$ cat src/rtl/pipelined_adder.sv
// Pipelined add/subtract unit. A WIDTH-bit operation is split into STAGES
// chunks of CW bits. Stage k adds chunk k and registers its carry for stage
// k+1. Untouched operand chunks and finished sum chunks travel with the
// operation, so every chunk lines up at the output. A single advance signal
// moves or stalls the whole pipeline, which gives valid/ready backpressure.
module pipelined_adder #(
  parameter int WIDTH  = 32,
  parameter int STAGES = 4
) (
  input  logic             clk,
  input  logic             rst_n,
  input  logic             in_valid,
  output logic             in_ready,
  input  logic [WIDTH-1:0] x,
  input  logic [WIDTH-1:0] y,
  input  logic             cin,
  input  logic             sub,
  output logic             out_valid,
  input  logic             out_ready,
  output logic [WIDTH-1:0] sum,
  output logic             carry,
  output logic             overflow,
  output logic             zero
);

  localparam int CW   = WIDTH / STAGES;
  localparam int LAST = STAGES - 1;

  // Stage register k holds the operation after chunk k has been added.
  logic [STAGES-1:0] r_valid;
  logic [STAGES-1:0] r_carry;
  logic [WIDTH-1:0]  r_x   [STAGES];
  logic [WIDTH-1:0]  r_y   [STAGES];
  logic [WIDTH-1:0]  r_sum [STAGES];
  logic              r_overflow;
  logic              r_zero;

  // Inputs seen by each stage, and the values that stage produces.
  logic              w_advance;
  logic [STAGES-1:0] w_valid_src;
  logic [STAGES-1:0] w_carry_src;
  logic [STAGES-1:0] w_carry_nxt;
  logic [WIDTH-1:0]  w_x_src   [STAGES];
  logic [WIDTH-1:0]  w_y_src   [STAGES];
  logic [WIDTH-1:0]  w_sum_src [STAGES];
  logic [WIDTH-1:0]  w_sum_nxt [STAGES];
  logic [CW:0]       w_chunk   [STAGES];
  logic              w_overflow_nxt;
  logic              w_zero_nxt;

  // The pipeline moves only when the output slot is empty or is being drained.
  assign w_advance = !r_valid[LAST] || out_ready;
  assign in_ready  = w_advance;

  // Select each stage's inputs. Stage 0 takes the ports, and subtraction is
  // folded in as an inverted y plus an inverted carry-in.
  always_comb begin
    w_valid_src[0] = in_valid;
    w_x_src[0]     = x;
    w_y_src[0]     = y ^ {WIDTH{sub}};
    w_carry_src[0] = cin ^ sub;
    w_sum_src[0]   = '0;
    for (int k = 1; k < STAGES; k++) begin
      w_valid_src[k] = r_valid[k-1];
      w_x_src[k]     = r_x[k-1];
      w_y_src[k]     = r_y[k-1];
      w_carry_src[k] = r_carry[k-1];
      w_sum_src[k]   = r_sum[k-1];
    end
  end

  // Each stage does one CW-bit add and writes the new chunk into the
  // partial sum it passes on.
  always_comb begin
    for (int k = 0; k < STAGES; k++) begin
      w_chunk[k]     = {1'b0, w_x_src[k][k*CW +: CW]}
                     + {1'b0, w_y_src[k][k*CW +: CW]}
                     + {{CW{1'b0}}, w_carry_src[k]};
      w_carry_nxt[k] = w_chunk[k][CW];
      // NOTE: copy the full word first, then overwrite one chunk. Every bit is
      // assigned on every pass, so no latch is inferred.
      w_sum_nxt[k]   = w_sum_src[k];
      w_sum_nxt[k][k*CW +: CW] = w_chunk[k][CW-1:0];
    end
  end

  // Compute the flags from the final stage's complete sum so they are
  // registered together with it.
  always_comb begin
    w_zero_nxt     = ~|w_sum_nxt[LAST];
    w_overflow_nxt = (w_x_src[LAST][WIDTH-1] == w_y_src[LAST][WIDTH-1]) &&
                     (w_sum_nxt[LAST][WIDTH-1] != w_x_src[LAST][WIDTH-1]);
  end

  // Shift every stage forward together on advance. Otherwise hold. Reset
  // clears all stages, so in-flight work is discarded at once.
  always_ff @(posedge clk or negedge rst_n) begin
    if (!rst_n) begin
      r_valid    <= '0;
      r_carry    <= '0;
      r_overflow <= 1'b0;
      r_zero     <= 1'b0;
      // NOTE: these stage arrays are flops, not RAM, so they are reset along
      // with the valid bits. The held result then reads as 0 after reset.
      for (int k = 0; k < STAGES; k++) begin
        r_x[k]   <= '0;
        r_y[k]   <= '0;
        r_sum[k] <= '0;
      end
    end else if (w_advance) begin
      // NOTE: non-blocking updates let every stage sample the previous
      // stage's old value on the same edge.
      r_valid    <= w_valid_src;
      r_carry    <= w_carry_nxt;
      r_overflow <= w_overflow_nxt;
      r_zero     <= w_zero_nxt;
      for (int k = 0; k < STAGES; k++) begin
        r_x[k]   <= w_x_src[k];
        r_y[k]   <= w_y_src[k];
        r_sum[k] <= w_sum_nxt[k];
      end
    end
  end

  assign out_valid = r_valid[LAST];
  assign sum       = r_sum[LAST];
  assign carry     = r_carry[LAST];
  assign overflow  = r_overflow;
  assign zero      = r_zero;

endmodule

$ cat config.mk
export PLATFORM = ihp-sg13g2
export DESIGN_NAME = pipelined_adder
export DESIGN_NICKNAME = d
export VERILOG_FILES = /design/src/rtl/pipelined_adder.sv
export SDC_FILE = /design/constraint.sdc
export NUM_CORES = 1
export LEC_CHECK = 0
export ABC_AREA = 1
export BUFFER_PORTS_ARGS = -buffer_cell sg13g2_buf_2
export CELL_PAD_IN_SITES_DETAIL_PLACEMENT = 0
export CELL_PAD_IN_SITES_GLOBAL_PLACEMENT = 1
export CORE_MARGIN = 24
export CORE_UTILIZATION = 40
export CTS_CLUSTER_SIZE = 4
export DETAILED_ROUTE_END_ITERATION = 10
export GPL_TIMING_DRIVEN = 1
export PLACE_DENSITY_LB_ADDON = 0.1
export SYNTH_ARGS = -nofsm -noshare
export SYNTH_HDL_FRONTEND = slang
export SYNTH_SLANG_ARGS = --single-unit
$ cat constraint.sdc
create_clock -name clk -period 1.7 [get_ports clk]
set_input_delay 0.34 -clock clk [delete_from_list [all_inputs] [get_ports clk]]
set_output_delay 0.34 -clock clk [all_outputs]
set_load 0.05 [all_outputs]
# Yosys cells after proc, flatten, opt, wreduce, memory -nomap -nowiden
# Index checks and enable logic that the tools add are counted.
[word_totals]
input_bits = 70
out_inout_bits = 37
reg_bits = 282
elab_cells = 31
[classes]
n_reduce_logical = 5
n_bitwise = 2
n_eq_ne = 2
addsub = 8
[ops]
columns = ["op", "count"]
rows = [
  ["$add A8 B8 Y9", 4],
  ["$add A9 B1 Y9", 4],
  ["$reduce_or A32 Y1", 1],
  ["$xor A32 B32 Y32", 1],
  ["$logic_not A1 Y1", 2],
  ["$eq A1 B1 Y1", 1],
  ["$logic_and A1 B1 Y1", 1],
  ["$logic_or A1 B1 Y1", 1],
  ["$ne A1 B1 Y1", 1],
  ["$xor A1 B1 Y1", 1],
]

# Logic depth before layout (Yosys ltp)
# Gate-level depths: netlist of the first run.
[logic_depth]
ltp_word = 4
ltp_mapped = 19
depth_no_buf = 19

# Least setup slack after synthesis of the first run
# Ideal clock, no wire load.
[synth_path]
kind = "input-to-reg"
from = "input port sub"
to = "register r_carry[0]"
required_time_ns = 1.584
path_stages = 18
slack_ns = 0.187
setup_time_ns = 0.116
path_buffers = 1
arrival_ns = 1.397
cell_sequence = "buf_8 -> xnor2_1 -> xor2_1 -> o21ai_1 -> nand2_2 -> nand2_2 -> nand2_2 -> nand2_2 -> nand2_2 -> nand2_2 -> nand2_2 -> nand2_2 -> nand2_2 -> nand2_2 -> nand2_2 -> nand2_2 -> nand2_2 -> nand2_2"
[synth_via]
elab_chain_cells = 3
elab_cells_between_ends = 4
cone_classes = "add/sub (2); bitwise (2)"
[synth_rtl]
columns = ["item", "line_no", "source"]
rows = [
  ["from (decl)", "17", "input logic sub,"],
  ["$xor A32 B32 Y32", "60", "w_y_src[0] = y ^ {WIDTH{sub}};"],
  ["$add A8 B8 Y9", "77", "+ {1'b0, w_y_src[k][k*CW +: CW]}"],
  ["$add A9 B1 Y9 *", "78", "+ {{CW{1'b0}}, w_carry_src[k]};"],
  ["to (signal assigned)", "114", "r_carry <= w_carry_nxt;"],
  ["to (decl)", "31", "logic [STAGES-1:0] r_carry;"],
]
# Mark *: on every way between the ends. The rest lies on a longest branch, timed or not.
# A chain may end at the register's enable or synchronous reset.

# Worst setup path in the final report of the first run
[layout_path]
from = "register r_x[56] (netlist name)"
to = "register r_zero, in the netlist zero"
[layout_via]
elab_chain_cells = 4
[layout_rtl]
columns = ["item", "line_no", "source"]
rows = [
  ["from (decl)", "32", "logic [WIDTH-1:0] r_x [STAGES];"],
  ["from (signal, indexed assignment)", "118", "r_x[k] <= w_x_src[k];"],
  ["$add A8 B8 Y9", "77", ""],
  ["$add A9 B1 Y9", "78", ""],
  ["$reduce_or A32 Y1", "90", "w_zero_nxt = ~|w_sum_nxt[LAST];"],
  ["$logic_not A1 Y1", "90", ""],
  ["to (signal assigned)", "116", "r_zero <= w_zero_nxt;"],
  ["to (decl)", "36", "logic r_zero;"],
]
# No other way between the ends.

==> results of run 1 <==
==> cells in the mapped netlist <==
library cell,n
sg13g2_a21oi_1,57
sg13g2_nor3_1,3
sg13g2_nand2_1,117
sg13g2_xor2_1,40
sg13g2_inv_1,49
sg13g2_nor2_2,1
sg13g2_inv_4,1
sg13g2_nand3_1,12
sg13g2_o21ai_1,66
sg13g2_xnor2_1,46
sg13g2_a21o_1,1
sg13g2_buf_1,65
sg13g2_nand3b_1,5
sg13g2_nand2b_1,4
sg13g2_nand4_1,2
sg13g2_mux2_1,61
sg13g2_nor4_1,3
sg13g2_nor2b_1,3
sg13g2_buf_8,3
sg13g2_buf_2,2
sg13g2_a21oi_2,1
sg13g2_dfrbpq_1,186
sg13g2_nand2_2,39
sg13g2_nor2_1,64
==> final timing paths <==
path / start / end / slack (ps) / cells after the start
hold / removal: x[8] / r_x[104] / 150 / 3
hold reg to reg: r_y[126] / r_y[126] / 290 / 2
max in group asynchronous: rst_n / r_y[85] / 910 / 3
min in group asynchronous: rst_n / r_sum[97] / 330 / 2
setup / recovery: r_x[56] / zero / 160 / 14
setup reg to reg: r_x[56] / zero / 160 / 14
==> state kept, by name, summed over array words and instances, names as in the netlist <==
signal / cells
r_sum: 48
r_x: 48
r_y: 48
sum: 32
r_carry: 4
r_valid: 4
overflow: 1
zero: 1
==> layer usage <==
metal / up-vias / track usage, %
Metal1: 3185 / -
Metal3: 42 / 9.73
Metal5: - / 0
Metal4: 0 / 0
Metal2: 2597 / 14.9
==> worst max-delay path, stage by stage (launching register included) <==
cell and delay (ps):
sg13g2_dfrbpq_1 200, sg13g2_xor2_1 140, sg13g2_nand2_1 70, sg13g2_o21ai_1 70, sg13g2_nand2_1 80, sg13g2_o21ai_1 90
sg13g2_nand2_2 80, sg13g2_nand2_2 50, sg13g2_xor2_1 80, sg13g2_nor3_1 130, sg13g2_nor2b_1 160, sg13g2_nand2b_1 70
sg13g2_nor2_1 70, sg13g2_nand3_1 70, sg13g2_nand2_1 40
==> cell usage in the layout (no fill, tap or decap), types with 37 or more instances in the layout <==
| cell type | instances |
|---|---|
| sg13g2_dfrbpq_1 | 186 |
| sg13g2_nand2_1 | 117 |
| sg13g2_buf_2 | 116 |
| sg13g2_buf_1 | 88 |
| sg13g2_o21ai_1 | 66 |
| sg13g2_nor2_1 | 64 |
| sg13g2_mux2_1 | 61 |
| sg13g2_a21oi_1 | 57 |
| sg13g2_inv_1 | 55 |
| sg13g2_xnor2_1 | 46 |
| sg13g2_xor2_1 | 40 |
| sg13g2_nand2_2 | 39 |
| sg13g2_buf_8 | 37 |
==> cells by family (layout without fill, tap and decap cells) <==
family,count (synthesis),in the layout
AND/OR/NAND/NOR,253,253
multiplexers,61,61
AO/OA/AOI/OAI,125,125
buffers and inverters,120,313
XOR/XNOR,86,86
flip-flops,186,186
==> cell type report <==
type | count | area share [%]
inverter | 50 | 1.52
clock inverter | 6 | 0.179
sequential | 186 | 49.8
timing repair buffer | 208 | 9.76
clock buffer | 49 | 8.22
multi-input combinational | 525 | 30.5
==> metrics by stage <==
step / cell area (um2) / hold slack, ps / setup slack (ps)
4_1_cts: 18300 / 115 / 55.1
3_5_place_dp: 16700 / 282 / -121
2_1_floorplan: 15500 / 263 / 187
5_1_grt: 18300 / 108 / 18.3
3_3_place_gp: 16700 / 277 / 37.5
6_report: 18300 / 147 / 163
==> power by group through the flow <==
stage	logic (mW)	clock network [mW]	registers, mW
floorplan	3.70	0	9.10
global placement	4.68	0	9.31
detailed placement	4.75	0	9.35
CTS	4.78	4.21	9.30
global route	5.21	4.43	9.45
finish	4.69	4.14	9.27
==> what timing repair did <==
item | 4_1_cts | 5_1_grt
setup endpoints to repair | 0 | 26
hold buffers | 0 | 0
resized for setup | 0 | 3
hold endpoints to repair | 0 | 0
==> summary by stage, run 1 <==
GRT
Entering global routing, the biggest net connects 17 pins. The overall overflow remaining after global route is 0. The number of global-route vias before repair is 6397. Global routing consumed, over all layers together, 6.02% of the routing resources. The number of antenna violations at the first check in global routing was 0. The global-route wire length before repair is 42.2 mm.

Clocking
After clock tree synthesis, the clock-pin slew on the worst setup and hold paths is 30 ps. The longest clock path from root to sink contains 3 buffers. The number of buffers inserted to repair setup after CTS is 0.

In this run the clock root is driven by a sg13g2_buf_8. In this run, CTS created clock tree buffers numbering 49. The clock drives 186 sinks. The H-tree was split into 5 levels.

The clock latency at the later pin of the worst-skew pair is 380 ps. TritonCTS built the clock tree.

Route
Detailed routing placed a total of 11.8 mm of wire on Metal3. The final routed DRC violation total is 0. The antenna violation net count after detailed routing is 0. The first-pass detailed-route iteration total is 4. In this run, the number of DRC markers left after iteration 0 of detailed routing was 196. The Metal2 layer wirelength in the final routing is 14.9 mm. The routed length on Metal4 is 213 um. In the routed layout, each cell is associated on average with a via count of 5.69. The via count is 5824.

The routed length per placed instance is 26.3 um. The final layout contains routed wiring with a total length of 26.9 mm. The uppermost layer routed is Metal4.

Power and ir drop
The maximum VDD drop is 23300 uV. The switching component of the power is 4.78 mW. Registers are responsible for 51.2% of the overall power. Power comes to 18.1 mW. The switching share of total power is 26.4%. Cell internal power was estimated by the tool at 13.3 mW. The leakage power total is 1350 nW. In this run, the combinational gates consume 25.9% of the power.

The power density of the placed cells is 989 nW/um2. The share of total power dissipated in the clock network is 22.9%.

Setup path
The endpoint arrival time on the critical path is 1800 ps. The kind of start point of the critical path is a flop. The endpoint kind of the worst setup timing path is a flop. Along the worst path, the maximum fanout reaches 3. The worst setup path is of the reg -> reg kind.

The data required time at the worst endpoint is 1960 ps.

Synth
The total of warnings raised by yosys is 1. The synthesized netlist contains 24 unique library cells. Summing the areas of all and, or, nand and nor instances in the mapped netlist gives 13.3% of the synthesized area. Summing the areas of all compound-gate instances in the mapped netlist gives 7.37% of the synthesized area. The instance count of the mapped netlist is 831. The net count after synthesis is 901.

The synthesized flop and latch total is 186. The post-synthesis area per instance is 18.7 um2. Yosys attributes the largest share of cell area to sg13g2_dfrbpq_1, sg13g2_mux2_1, sg13g2_nand2_1.

In this run the biggest area consumer among cell types represents 58.7% of the synthesized area. The fraction of the yosys area taken by sequential cells is 58.7%. The largest family of logic cells by synthesized area is simple AND/OR/NAND/NOR gates. Summed over all instances, the cell type with the most area after synthesis is sg13g2_dfrbpq_1. The fraction of synthesized area in multiplexers is 7.13%. Summing the areas of all xor and xnor instances in the mapped netlist gives 8.05% of the synthesized area. The area of the mapped netlist is 15500 um2.

Placed design
Input and output buffers added on the ports amount to 106. Routability-driven placement finished with a final weighted congestion of 0.482. The total half-perimeter wirelength after legalization and detailed placement is 21.2 mm. Once placement completed, the tool counted placed cells totaling 969.

Timing
The max-slew violation count is 0. Derived from the worst setup path, the maximum achievable clock frequency is 651 MHz. The max-fanout violation count was 1. At the pin with the least slew margin, the transition time is 243 ps.

Setup violations remaining at the end of the flow were counted as 0. The setup TNS after final layout is 0 ps. The worst-case clock skew is 6.62 ps.

Setup repair after global routing left no endpoint under its margin. The final hold violation count is 0. The post-route minimum period is 1540 ps. The final critical path takes up 90.4% of the cycle. Measured against its own limit, the worst slew margin works out to 90.3%.

Die
The width of the die is 245 um. The floorplan step defined a die boundary enclosing 60000 um2. The initial cell density of the core is 40.9%.

The core region is 37900 um2. The flow inserted 0 tap cells. Row generation in the floorplan step produced 51 rows. The vertical die dimension is 245 um.

For this design the top-level I/O count stands at 107.

Cells and area
From synthesis to final layout, the design area changed by 17.9%. The area of combinational cells with multiple inputs is 5580 um2. In the final design database the tool counted 1090 nets. The repair_antennas step left the layout with diodes totalling 0. The count of non-filler cells in the finished layout is 1024. The post-route netlist has 20.8% of its cells at a drive strength greater than 1.

The filler cell count is 2192. The utilization after layout is 48.2%. The storage element area is 9110 um2.

Job
The max-capacitance violation count is 0.

Run status
The flow ran to the end, but the final reports show violations. The checks that failed: fanout limit.

Min path
The worst hold path belongs to the class in -> reg.
Power figures use the tool's default switching activity.
==> inputs of run 2 (changes only) <==
--- a/config.mk
+++ b/config.mk
@@ -5,7 +5,6 @@
 export SDC_FILE = /design/constraint.sdc
 export NUM_CORES = 1
 export LEC_CHECK = 0
-export ABC_AREA = 1
 export BUFFER_PORTS_ARGS = -buffer_cell sg13g2_buf_2
 export CELL_PAD_IN_SITES_DETAIL_PLACEMENT = 0
 export CELL_PAD_IN_SITES_GLOBAL_PLACEMENT = 1
==> summary by stage, run 2 <==
Cells and area
Most frequent cells in the layout: sg13g2_dfrbpq_1, sg13g2_buf_2, sg13g2_mux2_1, sg13g2_buf_1, sg13g2_nand2_1 (was sg13g2_dfrbpq_1, sg13g2_nand2_1, sg13g2_buf_2, sg13g2_buf_1, sg13g2_o21ai_1). Top flop regs: r_sum: 48 flops, r_x: 48 flops, r_y: 48 flops (unchanged). The antenna diode instance count is 0 (unchanged). The final net count was 1117 (was 1090). The filler cell count was 2244 (was 2192).

The share of cells above drive strength 1 is 18.6% (was 20.8%). The storage element area is 9120 um2 (was 9110 um2). The most common cell after layout, fill and taps aside is sg13g2_dfrbpq_1 (unchanged). The area growth from synthesis to layout is 17.8% (was 17.9%). The count of non-filler cells in the finished layout is 1051 (was 1024). The utilization after layout is 48.7% (was 48.2%).

The area of combinational cells with multiple inputs is 6630 um2 (was 5580 um2).

Synth
The simple-gate portion of the synthesized area is 9.80% (was 13.3%). The synthesized flop and latch total was 186 (unchanged). The net count after synthesis came to 910 (was 901). Synth top cells by count: sg13g2_dfrbpq_1, sg13g2_mux2_1, sg13g2_nand2_1 (was sg13g2_dfrbpq_1, sg13g2_nand2_1, sg13g2_o21ai_1).

The share of the synthesized netlist area taken by xor and xnor gates was 8.21% (was 8.05%). The portion of synthesized cell area occupied by the leading cell type is 55.4% (was 58.7%). Largest cells by area after synthesis: sg13g2_dfrbpq_1, sg13g2_mux2_1, sg13g2_xnor2_1 (was sg13g2_dfrbpq_1, sg13g2_mux2_1, sg13g2_nand2_1). The area of the mapped netlist is 16400 um2 (was 15500 um2). The most frequently used cell type in the post-synthesis netlist is sg13g2_dfrbpq_1 (unchanged). The post-synthesis area per instance came to 19.6 um2 (was 18.7 um2). The number of distinct library cell variants in the gate-level netlist after synthesis was 32 (was 24). The largest family of logic cells by synthesized area is multiplexers (was simple AND/OR/NAND/NOR gates). The commonest register cell after synthesis is sg13g2_dfrbpq_1 (unchanged). The fraction of the yosys area taken by sequential cells came to 55.4% (was 58.7%). The cell type contributing the most total cell area after synthesis is sg13g2_dfrbpq_1 (unchanged). The area fraction in compound gates after synthesis is 8.59% (was 7.37%). The instance count of the mapped netlist came to 840 (was 831). The fraction of synthesized area in multiplexers is 13.4% (was 7.13%).

The total of warnings raised by yosys is 1 (unchanged).

Route
The overall routed net length is 29.6 mm (was 26.9 mm). The routed length per placed instance is 28.2 um (was 26.3 um). The via count was 6281 (was 5824). The first-pass detailed-route iteration total is 5 (was 4). The via-per-instance ratio is 5.98 (was 5.69). The initial DRC count is 288 (was 196). The final routed DRC violation total is 0 (unchanged). The antenna violation net count after detailed routing is 0 (unchanged).

Timing
The post-route clock period utilization came to 95.7% (was 90.4%). The final count of negative-setup-slack endpoints was 0 (unchanged). The post-route minimum period is 1630 ps (was 1540 ps). The final hold violation count is 0 (unchanged).

The worst-case clock skew is 7.19 ps (was 6.62 ps). The relative max-transition margin is 88.7% (was 90.3%). The final critical-path setup slack is 73.1 ps (was 163 ps).

The max-slew violation count is 0 (unchanged). The transition time of the tightest slew-check pin is 282 ps (was 243 ps). The final hold slack was 144 ps (was 147 ps). The max-fanout violation count came to 1 (unchanged).

The maximum clock frequency is 615 MHz (was 651 MHz).

Die
The well tap count was 0 (unchanged). The core footprint is 39800 um2 (was 37900 um2). The vertical die dimension was 251 um (was 245 um). The initial cell density of the core came to 41.3% (was 40.9%). The floorplan die area is 62900 um2 (was 60000 um2).

The row count is 52 (was 51). The width of the die is 251 um (was 245 um). The count of boundary I/O pins was 107 (unchanged).

Clocking
The number of buffers added by the clock tree synthesis step is 49 (unchanged). The clock-pin slew reported for the worst setup and hold paths after clock tree synthesis is 30 ps (about the same). The clock tree from TritonCTS is built (unchanged). The clock sink count was 186 (unchanged). The number of levels in the clock H-tree is 5 (unchanged). The clock latency at the later pin of the worst-skew pair is 370 ps (was 380 ps).

The library cell used as clock root buffer was sg13g2_buf_8 (unchanged). The buffer depth of the longest clock path is 3 (unchanged). The count of hold buffers inserted by post-cts repair is 0 (unchanged).

Setup path
The endpoint arrival time on the critical path came to 1870 ps (was 1800 ps). The endpoint kind of the worst setup timing path is a flop (unchanged). The maximum net fanout on the critical path came to 4 (was 3).

The register-to-register setup slack is 70 ps (was 160 ps). The data required time at the worst endpoint is 1940 ps (was 1960 ps). The kind of start point of the critical path was a flop (unchanged). The category of the critical setup timing path is reg -> reg (unchanged).

Power and ir drop
The total power was 18.8 mW (was 18.1 mW). The leakage power total was 1410 nW (was 1350 nW). The power density of the placed cells came to 969 nW/um2 (was 989 nW/um2). The maximum VDD drop came to 18100 uV (was 23300 uV).

GRT
The global-route wire length before repair is 45.5 mm (was 42.2 mm). The total track usage came to 6.27% (was 6.02%). The pin count of the biggest net entering global routing came to 17 (unchanged). The number of global-route vias before repair is 6787 (was 6397).

The overall overflow remaining after global route was 0 (unchanged). The number of antenna violations at the first check in global routing was 0 (unchanged).

Run status
Violations in the final reports: fanout limit (unchanged). Result of the run: finished with violations (unchanged).

Placed design
The number of placed instances with taps included came to 994 (was 969). The count of buffers from port buffering is 106 (unchanged). The worst setup slack before clock tree synthesis is -235 ps (was -121 ps).

The total half-perimeter wirelength after legalization and detailed placement is 23.6 mm (was 21.2 mm). The global placement routability congestion is 0.510 (was 0.482).

Job
The max-capacitance violation count is 0 (unchanged).

Min path
The type of the worst min-delay path is in -> reg (unchanged).
## run 2: cell types whose count changed after synthesis, sizes merged, moves of 24 or more
cell	delta
a21oi	-24
mux2	+60
nand2	-70
inv	-29
nor2	-32
xnor2	+25
## run 2: area by class of cell
| type | instances | area share [%] |
|---|---|---|
| Sequential cell | 186 | 47.1 |
| Multi-Input combinational cell | 551 | 34.2 |
| Timing Repair Buffer | 238 | 10.2 |
| Clock buffer | 49 | 7.76 |
| Inverter | 21 | 0.590 |
| Clock inverter | 6 | 0.169 |
## run 2: where the power goes
group,internal [mW],total [mW],switching [mW]
clock,2.80,4.13,1.33
sequential,8.55,9.46,0.906
combinational,2.50,5.20,2.70
## run 2: per-stage QoR
stage          instance area [um2]  setup TNS, ps
6_report                     19400              0
3_3_place_gp                 17800          -1500
4_1_cts                      19300              0
3_5_place_dp                 17800          -2330
2_1_floorplan                16500          -3.47
5_1_grt                      19400          -4.76
## run 2: critical path: stages, from the launching register on
cell and delay (ps):
sg13g2_dfrbpq_1 210, sg13g2_a21o_1 140, sg13g2_a22oi_1 130, sg13g2_o21ai_1 100, sg13g2_a21oi_1 140, sg13g2_a21oi_2 110
sg13g2_o21ai_1 190, sg13g2_a21oi_1 110, sg13g2_a22oi_1 190, sg13g2_o21ai_1 110, sg13g2_a22oi_1 70
## run 2: routing by layer
| metal | track usage, % | vias to the layer above | routed length [um] |
|---|---|---|---|
| Metal4 | 0 | 2 | 361 |
| Metal2 | 14.5 | 2795 | 15200 |
| Metal5 | 0 | - | 10 |
| Metal3 | 10.9 | 73 | 14100 |
| Metal1 | - | 3411 | - |
## run 2: kinds of logic (layout without fill, tap and decap cells)
logic type | Yosys count | in the layout
and+or+nand+nor | 194 | 194
DFF | 186 | 186
AOI/OAI and AO/OA | 143 | 143
muxes | 121 | 121
buffers and inverters | 103 | 314
xor gates and xnor gates | 93 | 93
## run 2: timing repair
| action | CTS | global route |
|---|---|---|
| setup buffers | 0 | 3 |
| setup endpoints to repair | 0 | 11 |
| resized for setup | 0 | 14 |
## run 2: path summary, 6_finish.rpt
path / from / end / cells after the start
setup / recovery: r_carry[0] / r_sum[79] / 10
hold / removal: x[13] / r_x[109] / 3
setup reg to reg: r_carry[0] / r_sum[79] / 10
hold reg to reg: r_y[120] / r_y[120] / 2
max in group asynchronous: rst_n / sum[10] / 3
min in group asynchronous: rst_n / r_x[63] / 1
==> inputs of run 3 (changes only) <==
--- a/config.mk
+++ b/config.mk
@@ -14,6 +14,8 @@
 export DETAILED_ROUTE_END_ITERATION = 10
 export GPL_TIMING_DRIVEN = 1
 export PLACE_DENSITY_LB_ADDON = 0.1
+export SETUP_SLACK_MARGIN = 0.2
+export SKIP_CTS_REPAIR_TIMING = 1
 export SYNTH_ARGS = -nofsm -noshare
 export SYNTH_HDL_FRONTEND = slang
 export SYNTH_SLANG_ARGS = --single-unit
==> summary by stage, run 3 (synthesized netlist as in run 2, its figures left out) <==
Run status
Result of the run: finished with violations (unchanged). Violations in the final reports: fanout limit (unchanged).

Cells and area
The final net count was 1146 (was 1117). The count of non-filler cells in the finished layout came to 1080 (was 1051). The storage element area is 9130 um2 (was 9120 um2).

The area growth from synthesis to layout is 20.1% (was 17.8%). The antenna diode instance count is 0 (unchanged). The most common cell after layout, fill and taps aside is sg13g2_dfrbpq_1 (unchanged). The area of combinational cells with multiple inputs is 6650 um2 (was 6630 um2).

Most frequent cells in the layout: sg13g2_dfrbpq_1, sg13g2_buf_2, sg13g2_buf_1, sg13g2_mux2_1, sg13g2_nand2_1 (was sg13g2_dfrbpq_1, sg13g2_buf_2, sg13g2_mux2_1, sg13g2_buf_1, sg13g2_nand2_1). Top flop regs: r_sum: 48 flops, r_x: 48 flops, r_y: 48 flops (unchanged). The filler cell count came to 2260 (was 2244). The share of cells above drive strength 1 was 20.2% (was 18.6%).

Power and ir drop
The part of the power in combinational logic is 28.2% (was 27.7%). The share of total power in sequential cells is 49.9% (was 50.4%). The internal cell power is 14.0 mW (was 13.9 mW). The leakage power total is 1390 nW (was 1410 nW). The switching component of the power was 4.99 mW (was 4.93 mW). The total power is 19.0 mW (was 18.8 mW). The fraction of power consumed by the clock network is 21.9% (was 22.0%). The power density of the placed cells was 959 nW/um2 (was 969 nW/um2). The maximum VDD drop is 21900 uV (was 18100 uV). The switching share of total power is 26.3% (about the same).

Min path
The cell depth of the worst hold path is 3 (unchanged). The type of the worst min-delay path is in -> reg (unchanged).

Setup path
The endpoint kind of the worst setup timing path is a flop (unchanged). The kind of start point of the critical path is a flop (unchanged). The data required time at the worst endpoint was 1950 ps (was 1940 ps). The depth of the most critical reg-to-reg path is 12 (was 10). The maximum net fanout on the critical path is 4 (unchanged). The category of the critical setup timing path is reg -> reg (unchanged). The endpoint arrival time on the critical path is 1810 ps (was 1870 ps).

GRT
The number of antenna violations at the first check in global routing is 0 (unchanged). The most used routing layer in global routing is Metal2 (unchanged). The number of global-route vias before repair was 6817 (was 6787).

The pin count of the biggest net entering global routing is 17 (unchanged). The global routing Metal3 resource utilization is 10.9% (about the same). The global-route wire length before repair is 45.4 mm (was 45.5 mm). The overall overflow remaining after global route was 0 (unchanged). The Metal4 track utilization from global routing is 0.104% (was 0%). The Metal2 global-route usage is 14.1% (was 14.5%). The total track usage was 6.20% (was 6.27%).

Die
The count of boundary I/O pins was 107 (unchanged). The row count is 52 (unchanged). The vertical die dimension is 251 um (unchanged). The width of the die is 251 um (unchanged). The well tap count is 0 (unchanged). The floorplan die area is 62900 um2 (unchanged). The core footprint came to 39800 um2 (unchanged). The initial cell density of the core is 41.3% (unchanged).

Timing
The worst-case clock skew was 4.73 ps (was 7.19 ps). The final count of negative-setup-slack endpoints is 0 (unchanged). The transition time of the tightest slew-check pin was 253 ps (was 282 ps). The post-route minimum period is 1560 ps (was 1630 ps). The post-route clock period utilization is 91.6% (was 95.7%). The max-slew violation count is 0 (unchanged).

The relative max-transition margin was 89.9% (was 88.7%). The final hold violation count was 0 (unchanged). Setup repair after global routing could not meet its margin everywhere.

The final critical-path setup slack is 142 ps (was 73.1 ps). The final hold slack is 147 ps (was 144 ps). The max-fanout violation count is 1 (unchanged).

The maximum clock frequency is 642 MHz (was 615 MHz).

Clocking
The number of buffers added by the clock tree synthesis step is 49 (unchanged). The library cell used as clock root buffer is sg13g2_buf_8 (unchanged). The buffer depth of the longest clock path is 3 (unchanged). The clock-pin slew reported for the worst setup and hold paths after clock tree synthesis is 30 ps (about the same). The clock tree from TritonCTS is built (unchanged).

The number of levels in the clock H-tree is 5 (unchanged). The clock sink count came to 186 (unchanged). The clock latency at the later pin of the worst-skew pair came to 370 ps (about the same).

Route
The routed length per placed instance is 27.5 um (was 28.2 um). The initial DRC count is 254 (was 288). The via count was 6400 (was 6281).

The final routed DRC violation total is 0 (unchanged). The via-per-instance ratio is 5.93 (was 5.98). The overall routed net length came to 29.7 mm (was 29.6 mm). The first-pass detailed-route iteration total is 4 (was 5).

The antenna violation net count after detailed routing was 0 (unchanged).

Placed design
The worst setup slack before clock tree synthesis is -253 ps (was -235 ps). The count of buffers from port buffering is 106 (unchanged). The number of placed instances with taps included is 995 (was 994). The total half-perimeter wirelength after legalization and detailed placement was 23.2 mm (was 23.6 mm). The global placement routability congestion was 0.508 (was 0.510).

Job
The max-capacitance violation count is 0 (unchanged).
-- run 3: worst paths after layout --
kind | start | end | slack [ps]
max in group asynchronous | rst_n | r_y[107] | 940
hold / removal | x[13] | r_x[109] | 150
min in group asynchronous | rst_n | overflow | 270
setup reg to reg | r_carry[2] | sum[31] | 140
hold reg to reg | sum[26] | sum[26] | 280
setup / recovery | r_carry[2] | sum[31] | 140
-- run 3: layout make-up --
class,instances,share of cell area [%]
multi-input cells,551,33.6
inverters,21,0.606
clock inverters,6,0.165
repair buffers,267,11.8
clock buffers,49,7.61
flip-flops and latches,186,46.2
-- run 3: layer usage --
metal   up-vias  routed length (um)
Metal2     2865               15100
Metal4        0                 340
Metal3       65               14300
Metal1     3470                   -
Metal5        -                   0
-- run 3: worst max-delay path, cell delays in order (launching register included) --
cell and delay [ps]:
sg13g2_dfrbpq_2 200, sg13g2_o21ai_1 130, sg13g2_a21oi_2 100, sg13g2_a221oi_1 120, sg13g2_nor4_2 80, sg13g2_buf_2 90
sg13g2_o21ai_1 80, sg13g2_nand2_1 60, sg13g2_buf_4 90, sg13g2_a221oi_1 110, sg13g2_nor2_2 110, sg13g2_xnor2_1 140
sg13g2_mux2_1 130
-- run 3: per-stage QoR --
stage,instance area (um2),setup TNS (ps),util [%]
after global placement,17800,-1960,44.7
final,19800,0,49.6
after global routing,19800,0,49.6
after detailed placement,17800,-3020,44.7
after floorplan,16500,-2.95,-
after CTS,19300,-8.34,48.6
-- run 3: power by group through the flow --
stage	sequential (mW)	clock, mW	combinational, mW
2_1_floorplan	9.16	0	4.04
3_3_place_gp	9.48	0	5.07
3_5_place_dp	9.52	0	5.15
4_1_cts	9.48	4.21	5.18
5_1_grt	9.66	4.40	5.85
6_report	9.46	4.16	5.34
